==> src/rtl/stream_fifo.sv <==
// ---------------------------------------------------------------------------
// stream_fifo
//   Valid/ready stream FIFO with first-word-fall-through output stage.
//   Capacity is 2**DEPTH_LOG2 words in total, counting the output register.
//   Sustains one word per cycle and provides an occupancy count, a registered
//   almost-full flag and a synchronous flush.
//
// Handshake: a word moves across an interface on a rising edge where both
//   valid and ready are 1. Upstream: accept = i_valid & o_ready.
//   Downstream: pop = o_valid & i_ready. o_valid/o_data are held stable while
//   o_valid=1 and i_ready=0. o_ready depends on registered state only.
//
// Ports
//   i_clk          clock, rising edge
//   i_rst          synchronous active-high reset (priority over i_flush)
//   i_flush        synchronous discard of all contents
//   i_data/i_valid upstream data and valid
//   o_ready        upstream ready, high while o_count < 2**DEPTH_LOG2
//   o_data/o_valid downstream data (registered) and valid
//   i_ready        downstream ready
//   o_count        words held, 0..2**DEPTH_LOG2
//   o_almost_full  o_count >= ALMOST_FULL
// ---------------------------------------------------------------------------
module stream_fifo #(
  parameter int DATA_WIDTH  = 8,
  parameter int DEPTH_LOG2  = 4,
  parameter int ALMOST_FULL = 12
) (
  input  logic                  i_clk,
  input  logic                  i_rst,
  input  logic                  i_flush,
  input  logic [DATA_WIDTH-1:0] i_data,
  input  logic                  i_valid,
  output logic                  o_ready,
  output logic [DATA_WIDTH-1:0] o_data,
  output logic                  o_valid,
  input  logic                  i_ready,
  output logic [DEPTH_LOG2:0]   o_count,
  output logic                  o_almost_full
);

  localparam int unsigned DEPTH = 1 << DEPTH_LOG2;
  localparam logic [DEPTH_LOG2:0] DEPTH_C = DEPTH[DEPTH_LOG2:0];
  localparam int unsigned AF_U = ALMOST_FULL;
  localparam logic [DEPTH_LOG2:0] AF_C = AF_U[DEPTH_LOG2:0];

  // Backing store. Only DEPTH-1 entries are ever occupied because the output
  // register holds the oldest word, but a full power-of-two array keeps the
  // pointers wrapping naturally.
  logic [DATA_WIDTH-1:0] mem [DEPTH];

  logic [DEPTH_LOG2-1:0] wr_ptr_q, wr_ptr_d;
  logic [DEPTH_LOG2-1:0] rd_ptr_q, rd_ptr_d;
  logic [DEPTH_LOG2:0]   count_q, count_d;
  logic                  out_valid_q, out_valid_d;
  logic [DATA_WIDTH-1:0] out_data_q, out_data_d;
  logic                  almost_full_q, almost_full_d;

  logic push;
  logic pop;
  logic ram_empty;
  logic out_load;
  logic ram_rd;
  logic bypass;
  logic ram_wr;

  assign o_ready       = (count_q < DEPTH_C);
  assign o_valid       = out_valid_q;
  assign o_data        = out_data_q;
  assign o_count       = count_q;
  assign o_almost_full = almost_full_q;

  always_comb begin
    push      = i_valid & o_ready;
    pop       = out_valid_q & i_ready;
    // The output stage is always filled first, so words held in the RAM are
    // count minus the output-stage occupancy.
    ram_empty = (count_q == {{DEPTH_LOG2{1'b0}}, out_valid_q});
    // Output register may take a new word when it is empty or being popped.
    out_load  = ~out_valid_q | pop;
    ram_rd    = out_load & ~ram_empty;
    // With nothing queued in the RAM, an incoming word goes straight to the
    // output register; this gives the one-cycle fall-through latency and
    // keeps 1 word/cycle at count=1.
    bypass    = out_load & ram_empty & push;
    ram_wr    = push & ~bypass & ~i_flush & ~i_rst;

    wr_ptr_d    = wr_ptr_q;
    rd_ptr_d    = rd_ptr_q;
    out_valid_d = out_valid_q;
    out_data_d  = out_data_q;
    count_d     = count_q;

    if (ram_rd) begin
      out_data_d  = mem[rd_ptr_q];
      out_valid_d = 1'b1;
      rd_ptr_d    = rd_ptr_q + 1'b1;
    end else if (bypass) begin
      out_data_d  = i_data;
      out_valid_d = 1'b1;
    end else if (out_load) begin
      out_valid_d = 1'b0;
    end

    if (ram_wr) begin
      wr_ptr_d = wr_ptr_q + 1'b1;
    end

    case ({push, pop})
      2'b10:   count_d = count_q + 1'b1;
      2'b01:   count_d = count_q - 1'b1;
      default: count_d = count_q;
    endcase

    if (i_flush) begin
      wr_ptr_d    = '0;
      rd_ptr_d    = '0;
      out_valid_d = 1'b0;
      count_d     = '0;
    end

    // Derived from the next count so flag and count change on the same edge.
    almost_full_d = (count_d >= AF_C);
  end

  always_ff @(posedge i_clk) begin
    if (i_rst) begin
      wr_ptr_q      <= '0;
      rd_ptr_q      <= '0;
      count_q       <= '0;
      out_valid_q   <= 1'b0;
      almost_full_q <= 1'b0;
    end else begin
      wr_ptr_q      <= wr_ptr_d;
      rd_ptr_q      <= rd_ptr_d;
      count_q       <= count_d;
      out_valid_q   <= out_valid_d;
      almost_full_q <= almost_full_d;
    end
  end

  // Data paths carry no reset; their contents are meaningless while the
  // corresponding valid state is clear.
  always_ff @(posedge i_clk) begin
    out_data_q <= out_data_d;
  end

  always_ff @(posedge i_clk) begin
    if (ram_wr) begin
      mem[wr_ptr_q] <= i_data;
    end
  end

endmodule

==> config.mk <==
export PLATFORM = ihp-sg13g2
export DESIGN_NAME = stream_fifo
export DESIGN_NICKNAME = d
export VERILOG_FILES = /design/src/rtl/stream_fifo.sv
export SDC_FILE = /design/constraint.sdc
export NUM_CORES = 1
export LEC_CHECK = 0
export BUFFER_PORTS_ARGS = -buffer_cell sg13g2_buf_2
export CAP_MARGIN = 0
export CORE_UTILIZATION = 45
export CTS_BUF_LIST = sg13g2_buf_4 sg13g2_buf_8 sg13g2_buf_16
export CTS_CLUSTER_SIZE = 6
export DETAILED_ROUTE_END_ITERATION = 12
export GPL_ROUTABILITY_DRIVEN = 0
export HOLD_SLACK_MARGIN = 0.05
export MAX_ROUTING_LAYER = Metal4
export SLEW_MARGIN = 20
export SYNTH_ARGS = -nofsm -noshare
export SYNTH_HDL_FRONTEND = slang
export SYNTH_SLANG_ARGS = --single-unit
==> constraint.sdc <==
create_clock -name i_clk -period 1.3 [get_ports i_clk]
set_input_delay 0.13 -clock i_clk [delete_from_list [all_inputs] [get_ports i_clk]]
set_output_delay 0.13 -clock i_clk [all_outputs]
set_load 0.01 [all_outputs]
==> results.json, run 1 <==
{
  "status": "finished, violations left",
  "violations": "fanout limit",
  "die_y_microns": 208,
  "clockRootBuffer": "buf_8",
  "dp_hpwl_microns": 17700,
  "hold_start": "i_valid",
  "multi_input_area_sq_um": 5150,
  "p_total_uw": 12900,
  "drive_gt1_frac": 0.147,
  "netlist_area_sq_um": 13400,
  "fin_skew_ps": 16.0,
  "totalWireLength_microns": 23800,
  "num_antenna_cells": 0,
  "power_density_nw_per_um2": 765,
  "clock_latency_ps": 380,
  "ys_ff_latch": 155,
  "synth_top_cell_area_share": 0.567,
  "routedWlPerCell_microns": 28.4,
  "cp_data_required_time_ps": 1550,
  "dieArea_sq_um": 43100,
  "relSlewSlack": 0.879,
  "core_sq_um": 29200,
  "numCtsBuffers": 49,
  "path_cells": "xnor2_1 -> nand3_1 -> buf_2 -> nand3_1 -> nand2b_1 -> buf_8 -> mux2_1",
  "overflow": 0,
  "r2r-end": "mem[3][4]",
  "final_antenna_net_count": 0,
  "start_kind": "register",
  "cp.arrival_ps": 1490,
  "tightest_slew_ps": 305,
  "area_delta_synth_final_pct": 25.6,
  "initial_utilization": 0.458,
  "r2r_slack_ps": 60,
  "viasPerCell": 5.69,
  "fmax_ghz": 0.808,
  "leakage_uw": 0.895,
  "seqCellArea_sq_um": 7600,
  "numPortBuffers": 28,
  "reg2reg_depth": 7,
  "cp_max_fo": 8,
  "rsz0062_at_grt": "true",
  "cts_num_sinks": 155,
  "maxCapViolCount": 0,
  "finalHoldViolations": 0,
  "via_count": 4771,
  "synth_top_area_cell": "dfrbpq_1",
  "cts_tree": "done",
  "worstSetupEndpointType": "register",
  "nFillCells": 1477,
  "clock_path_buffers": 3,
  "grt_pass1_wl_microns": 37400,
  "r2r_start": "o_valid",
  "finalSetupViolCount": 0,
  "slew_violations": 0,
  "worst_path_most_repeated_cell": "nand3_1",
  "gr-usage-all-layers": 0.107,
  "fin_crit_sh": 0.952,
  "holdPathStages": 4,
  "path_clk_slew_ps": 30,
  "htreeDepth": 5,
  "synth_commonest_cells": "dfrbpq_1, mux2_1, nor2_1",
  "synth_flop_cell": "dfrbpq_1",
  "hold_end": "o_count[4]",
  "syn_area_per_cell_sq_um": 23.7,
  "slowest_delay_ps": 190,
  "grt_max_degree": 17,
  "period_minus_slack_ps": 1240,
  "synth_most_common_cell": "dfrbpq_1",
  "dpl_worst_slack_ps": -8.74,
  "synth_area_leaders": "dfrbpq_1, mux2_1, mux4_1",
  "nets": 848,
  "ioPinCount": 29,
  "nWellTaps": 0,
  "fp.dieW_microns": 208,
  "slowest_stage": "dfrbpq_1",
  "grt_pass1_vias": 5413,
  "synth_cell_types": 30,
  "antenna_found_initial": 0,
  "holdWs_ps": 113,
  "fanout_violations": 1,
  "critPathKind": "reg -> reg",
  "ys_warn_count": 1,
  "syn_inst": 566,
  "row_count": 45,
  "vdd_drop_max_v": 0.0132,
  "drc": 0,
  "yosysSeqAreaShare": 0.567,
  "drtIter0Drc": 218,
  "drt-pass1-iter-count": 4,
  "setup_ws_ps": 62.0,
  "hold_path.class": "in -> reg"
}
## registers in the layout, summed over array words and instances (netlist names), named ones only
| name | flops |
|---|---|
| o_almost_full | 1 |
| o_data | 8 |
| mem | 128 |
| o_valid | 1 |
| wr_ptr_q | 4 |
| o_count | 5 |
| rd_ptr_q | 4 |
## area by class of cell
class                   count  share of cell area
clock buffers              49              0.0894
clock inverters             5             0.00162
inverters                  15             0.00485
multi-input cells         338               0.306
flip-flops and latches    155               0.451
tie cells                 155              0.0668
repair buffers            121              0.0802
## kinds of logic after synthesis
group | after synthesis | synth area share
muxes | 160 | 0.252
AOI/OAI and AO/OA | 51 | 0.0423
other | 1 | 0.000542
xor gates and xnor gates | 13 | 0.0141
and+or+nand+nor | 114 | 0.0740
buffers and inverters | 72 | 0.0498
DFF | 155 | 0.567
## worst max-delay path: cells and delay by family (launching register included)
kind                      cells  cell delay [ps]
and+or+nand+nor               3              420
muxes                         1              140
xor gates and xnor gates      1              130
buffers and inverters         2              240
DFF                           1              190
## power by group
group / switching, uW / internal (uW)
registers: 78.1 / 6750
logic: 380 / 399
clock network: 1610 / 3660
## per-stage QoR
step	cell area [sq um]	TNS [ps]	instances	util
floorplan	14500	0	720	-
global placement	15100	0	772	0.515
detailed placement	15100	-16.5	772	0.515
CTS	16800	0	836	0.573
global route	16800	-96.8	838	0.576
finish	16800	0	838	0.576
## routing by layer
| metal | global-route usage | wire, microns | up-vias |
|---|---|---|---|
| Metal1 | - | - | 2543 |
| Metal2 | 0.186 | 12500 | 2161 |
| Metal3 | 0.130 | 10900 | 67 |
| Metal4 | 0 | 392 | 0 |
| Metal5 | - | 0 | - |
## how the worst max path moves through the flow
stage / start / endpoint / slack (ps) / cells past startpoint
final: o_valid / mem[3][4] / 60 / 7
after global placement: i_valid / mem[14][6] / 20 / 7
after detailed placement: o_count[4] / mem[12][5] / -9 / 7
after floorplan: o_count[3] / mem[2][0] / 80 / 9
after global routing: o_valid / mem[15][5] / -20 / 7
after CTS: o_count[4] / mem[8][5] / 7 / 7
## cells in the final DEF, fill, tap and decap left out, drive strengths merged
cell / count
a21o: 2
or2: 7
nand4: 7
dlygate4sd3: 10
o21ai: 17
and2: 4
nand3: 8
nand2b: 30
a22oi: 2
nand2: 14
buf: 160
and3: 1
inv: 20
nand3b: 1
nor4: 3
xnor2: 6
xor2: 7
nor2: 32
a221oi: 17
nor3: 3
mux2: 136
tiehi: 155
dfrbpq: 155
nor2b: 4
mux4: 24
a21oi: 13
## timing repair
action | in CTS | in global routing
resized for setup | 2 | 11
pin swaps | 0 | 5
endpoints found under the setup margin | 13 | 124
setup buffers | 0 | 2
hold buffers | 10 | 0
hold endpoints to repair | 28 | 0
Power figures use the tool's default switching activity.
==> run 2, diff against run 1 <==
==> constraint.sdc (replaced) <==
create_clock -name i_clk -period 1.6 [get_ports i_clk]
set_input_delay 0.16 -clock i_clk [delete_from_list [all_inputs] [get_ports i_clk]]
set_output_delay 0.16 -clock i_clk [all_outputs]
set_load 0.01 [all_outputs]
==> run 2 against run 1 <==
Setup slack better by 40 ps. Cell count down 2.7%. Wire length up 0.30%. The flow still finishes with violations (fanout limit). Largest cell class unchanged.
==> results.json, run 2 (synthesized netlist as in run 1, its figures left out) <==
{
  "numPortBuffers": 28,
  "die_y_microns": 208,
  "core_sq_um": 29200,
  "ioPinCount": 29,
  "num_antenna_cells": 0,
  "drive_gt1_frac": 0.123,
  "tightest_slew_ps": 386,
  "grt_pass1_wl_microns": 37400,
  "antenna_found_initial": 0,
  "drtIter0Drc": 204,
  "fp.dieW_microns": 208,
  "overflow": 0,
  "hold_path.class": "in -> reg",
  "power_density_nw_per_um2": 636,
  "viasPerCell": 5.79,
  "utilization": 0.562,
  "worstSetupEndpointType": "register",
  "largest_reg_flops": 128,
  "start_kind": "register",
  "initial_utilization": 0.458,
  "regMostFlops": "mem",
  "violations": "fanout limit",
  "vdd_drop_max_v": 0.0103,
  "final_cells": 815,
  "slew_violations": 0,
  "place_inst": 749,
  "drc": 0,
  "fin_crit_sh": 0.936,
  "grt_max_degree": 17,
  "cp.arrival_ps": 1750,
  "cp_max_fo": 8,
  "cts_num_sinks": 155,
  "drt-pass1-iter-count": 4,
  "p_total_uw": 10400,
  "nWellTaps": 0,
  "via_count": 4718,
  "fmax_ghz": 0.668,
  "routedWlPerCell_microns": 29.3,
  "slowest_stage": "dfrbpq_1",
  "path_clk_slew_ps": 30,
  "path_cells": "nor4_2 -> nand3_1 -> buf_1 -> nand3_1 -> buf_2 -> nand2b_1 -> buf_2 -> mux2_1",
  "row_count": 45,
  "clock_path_buffers": 3,
  "nets": 825,
  "period_minus_slack_ps": 1500,
  "fanout_violations": 1,
  "route.metal4.wl_microns": 457,
  "dieArea_sq_um": 43100,
  "finalHoldViolations": 0,
  "relSlewSlack": 0.846,
  "gr-usage-all-layers": 0.108,
  "dpl_worst_slack_ps": 19.4,
  "numCtsBuffers": 49,
  "htreeDepth": 5,
  "dp_hpwl_microns": 17500,
  "finalSetupViolCount": 0,
  "area_delta_synth_final_pct": 22.7,
  "final_cell_mix": "dfrbpq_1, tiehi, mux2_1",
  "metal2_length_microns": 12100,
  "grt_pass1_vias": 5212,
  "maxCapViolCount": 0,
  "clock_latency_ps": 370,
  "fin_skew_ps": 5.25,
  "cp_data_required_time_ps": 1850,
  "totalWireLength_microns": 23800,
  "top_layer_used": "Metal4",
  "metal3_length_microns": 11300,
  "holdWs_ps": 73.7,
  "status": "finished, violations left",
  "cts_tree": "done",
  "clockRootBuffer": "buf_8",
  "slowest_delay_ps": 210,
  "final_antenna_net_count": 0,
  "leakage_uw": 0.910,
  "critPathKind": "reg -> reg",
  "setup_ws_ps": 102
}
run 2: through the flow:
stage	cell area (sq um)	setup TNS (ps)
after detailed placement	14700	0
after floorplan	14500	0
after global placement	14700	0
final	16400	0
after CTS	16400	0
after global routing	16400	-11.0
run 2: final timing paths:
check                                 from    endpoint  slack [ps]  depth (start not counted)
worst max-delay path            o_count[4]   mem[3][0]         100                          8
worst min-delay path             i_data[3]  mem[13][3]          70                          2
worst max register to register  o_count[4]   mem[3][0]         100                          8
worst min register to register   o_data[2]   o_data[2]         300                          2
run 2: cell type report:
type                    count  area (sq um)
clock buffers              49          1500
multi-input cells         338          5130
inverters                  15          81.6
clock inverters             5          27.2
tie cells                 155          1120
repair buffers             98           973
fillers                  1495         12800
flip-flops and latches    155          7590
run 2: metal layers:
metal / up-vias / GRT usage
Metal1: 2500 / -
Metal2: 2160 / 0.183
Metal3: 58 / 0.134
Metal4: 0 / 0
Metal5: - / -
run 2: critical path: cells and delay by family, from the launching register on:
kind	cells	cell delay, ps
and+or+nand+nor	4	510
buffers and inverters	3	450
DFF	1	210
muxes	1	200
run 2: power by group:
group | total [uW] | switching, uW | internal [uW]
clock | 4290 | 1320 | 2970
sequential | 5550 | 67.1 | 5480
combinational | 600 | 295 | 305
total | 10400 | 1680 | 8760
run 2: what timing repair did:
item,in CTS,in global routing
hold endpoints to repair,20,0
setup buffers,0,5
setup endpoints to repair,0,44
hold buffers,7,0
resized for setup,0,1
==> run 3, diff against run 2 <==
--- a/config.mk
+++ b/config.mk
@@ -5,7 +5,8 @@
 export SDC_FILE = /design/constraint.sdc
 export NUM_CORES = 1
 export LEC_CHECK = 0
-export BUFFER_PORTS_ARGS = -buffer_cell sg13g2_buf_2
+export ABC_AREA = 1
+export BUFFER_PORTS_ARGS = -buffer_cell sg13g2_buf_4
 export CAP_MARGIN = 0
 export CORE_UTILIZATION = 45
 export CTS_BUF_LIST = sg13g2_buf_4 sg13g2_buf_8 sg13g2_buf_16
@@ -14,7 +15,6 @@
 export GPL_ROUTABILITY_DRIVEN = 0
 export HOLD_SLACK_MARGIN = 0.05
 export MAX_ROUTING_LAYER = Metal4
-export SLEW_MARGIN = 20
 export SYNTH_ARGS = -nofsm -noshare
 export SYNTH_HDL_FRONTEND = slang
 export SYNTH_SLANG_ARGS = --single-unit
==> run 3 against run 2 <==
Sequential cell count is the same. Critical path type unchanged. Clock power is essentially flat. The run still ends with fanout limit unresolved. Highest routed layer unchanged. Clock skew grew 2.7 ps. Largest power group unchanged. Setup slack gained 43 ps.
==> results.json, run 3 <==
{
  "hold_path.class": "in -> reg",
  "slew_violations": 0,
  "synth_flop_cell": "dfrbpq_1",
  "drc": 0,
  "synth_top_area_cell": "dfrbpq_1",
  "viasPerCell": 5.46,
  "clock_latency_ps": 370,
  "finalInstanceArea_sq_um": 17200,
  "ys_ff_latch": 155,
  "regMostFlops": "mem",
  "tightest_slew_ps": 345,
  "path_buf_inv": 1,
  "clockRootBuffer": "buf_8",
  "start_kind": "register",
  "worst_path_most_repeated_cell": "nand2_2",
  "synth_top_cell_area_share": 0.548,
  "synth_commonest_cells": "o21ai_1, dfrbpq_1, nand2_1",
  "violations": "fanout limit",
  "fmax_ghz": 0.688,
  "final_cell_mix": "o21ai_1, dfrbpq_1, tiehi",
  "htreeDepth": 5,
  "grt_max_degree": 17,
  "largest_reg_flops": 128,
  "path_cells": "xnor2_1 -> and2_1 -> nand2_2 -> nand2_2 -> nor2b_2 -> nand3_1 -> buf_8 -> o21ai_1",
  "area_delta_synth_final_pct": 24.0,
  "slowest_delay_ps": 340,
  "critPathKind": "reg -> reg",
  "grt_pass1_wl_microns": 42100,
  "dp_hpwl_microns": 20000,
  "totalWireLength_microns": 26500,
  "ys_warn_count": 1,
  "metal3_length_microns": 12200,
  "rsz0062_at_grt": "false",
  "relSlewSlack": 0.862,
  "status": "finished, violations left",
  "maxCapViolCount": 0,
  "grt_pass1_vias": 6522,
  "cts_num_sinks": 155,
  "cts_tree": "done",
  "overflow": 0,
  "metal2_length_microns": 13800,
  "holdPathStages": 3,
  "drive_gt1_frac": 0.105,
  "utilization": 0.565,
  "die_y_microns": 210,
  "fanout_violations": 1,
  "syn_area_per_cell_sq_um": 15.9,
  "power_density_nw_per_um2": 615,
  "synth_area_leaders": "dfrbpq_1, o21ai_1, nand2_1",
  "row_count": 46,
  "numCtsBuffers": 49,
  "finalHoldViolations": 0,
  "nWellTaps": 0,
  "via_count": 6292,
  "nets": 1162,
  "layout_commonest_cell": "o21ai_1",
  "initial_utilization": 0.456,
  "antenna_found_initial": 0,
  "syn_inst": 869,
  "worstSetupEndpointType": "register",
  "cp_max_fo": 8,
  "fp.dieW_microns": 210,
  "yosysSeqAreaShare": 0.548,
  "ioPinCount": 29,
  "synth_most_common_cell": "o21ai_1",
  "gr-usage-all-layers": 0.114,
  "route.metal4.wl_microns": 473,
  "routedWlPerCell_microns": 23.0,
  "clock_path_buffers": 3,
  "drt-pass1-iter-count": 4,
  "nFillCells": 1681,
  "fin_setup_tns_ps": 0,
  "core_sq_um": 30400,
  "dieArea_sq_um": 44300,
  "synth_cell_types": 28,
  "cp_data_required_time_ps": 1840,
  "path_clk_slew_ps": 30,
  "numPortBuffers": 28,
  "cp.arrival_ps": 1700,
  "top_layer_used": "Metal4",
  "slowest_stage": "nand3_1",
  "period_minus_slack_ps": 1450,
  "drtIter0Drc": 338,
  "num_antenna_cells": 0,
  "fin_skew_ps": 7.95,
  "final_antenna_net_count": 0,
  "netlist_area_sq_um": 13900,
  "crit_family": "simple AND/OR/NAND/NOR gates",
  "placed_cell_area_sq_um": 15600,
  "leakage_uw": 0.920,
  "crit_cells": 8,
  "vdd_drop_max_v": 0.0138,
  "reg2reg_depth": 8,
  "finalSetupViolCount": 0,
  "fin_crit_sh": 0.909
}
## run 3: logic make-up (layout without fill, tap and decap cells)
logic type / after synthesis / count (layout) / share of synthesized area
buffers and inverters: 115 / 244 / 0.0713
DFF: 155 / 155 / 0.548
and+or+nand+nor: 385 / 385 / 0.236
xor gates and xnor gates: 5 / 5 / 0.00524
AOI/OAI and AO/OA: 208 / 208 / 0.139
other: 1 / 155 / 0.000524
## run 3: path summary, 6_finish.rpt
path / slack [ps] / from / to
setup / recovery: 150 / o_count[0] / mem[1][6]
hold / removal: 80 / i_ready / o_valid
setup reg to reg: 150 / o_count[0] / mem[1][6]
hold reg to reg: 280 / mem[11][3] / mem[11][3]
## run 3: area by class of cell
| type | instances | area (sq um) | area share |
|---|---|---|---|
| Sequential cell | 155 | 7590 | 0.442 |
| Multi-Input combinational cell | 598 | 5260 | 0.307 |
| Clock buffer | 49 | 1500 | 0.0876 |
| Timing Repair Buffer | 133 | 1330 | 0.0775 |
| Tie cell | 155 | 1120 | 0.0655 |
| Inverter | 57 | 328 | 0.0191 |
| Clock inverter | 5 | 27.2 | 0.00158 |
## run 3: timing repair
| action | in CTS | in global routing |
|---|---|---|
| setup buffers | 0 | 0 |
| setup endpoints to repair | 0 | 4 |
| endpoints found under the hold margin | 7 | 0 |
| hold buffers | 4 | 0 |
| gates resized for setup | 0 | 1 |
## run 3: power by group
part | internal, uW | switching (uW) | total, uW
registers | 5490 | 71.6 | 5560
logic | 303 | 407 | 711
clock network | 2970 | 1310 | 4280
## run 3: stage by stage
step | instances | hold slack [ps] | power (uW) | worst slack, ps
floorplan | 1023 | 265 | 6000 | 375
global placement | 1094 | 275 | 6290 | 146
detailed placement | 1094 | 279 | 6310 | 126
CTS | 1152 | 68.7 | 10600 | 119
global route | 1152 | 71.0 | 10900 | 8.35
finish | 1152 | 83.8 | 10600 | 146
## run 3: per-layer routing
metal | vias to the layer above | track usage
Metal1 | 3410 | -
Metal2 | 2803 | 0.200
Metal3 | 79 | 0.136
Metal4 | 0 | 0.000801
Metal5 | - | -
## run 3: worst reg2reg max path: stages, from the launching register on
cell      delay (ps)
dfrbpq_1         220
xnor2_1          110
and2_1           100
nand2_2           40
nand2_2          100
nor2b_2          150
nand3_1          340
buf_8            180
o21ai_1           80
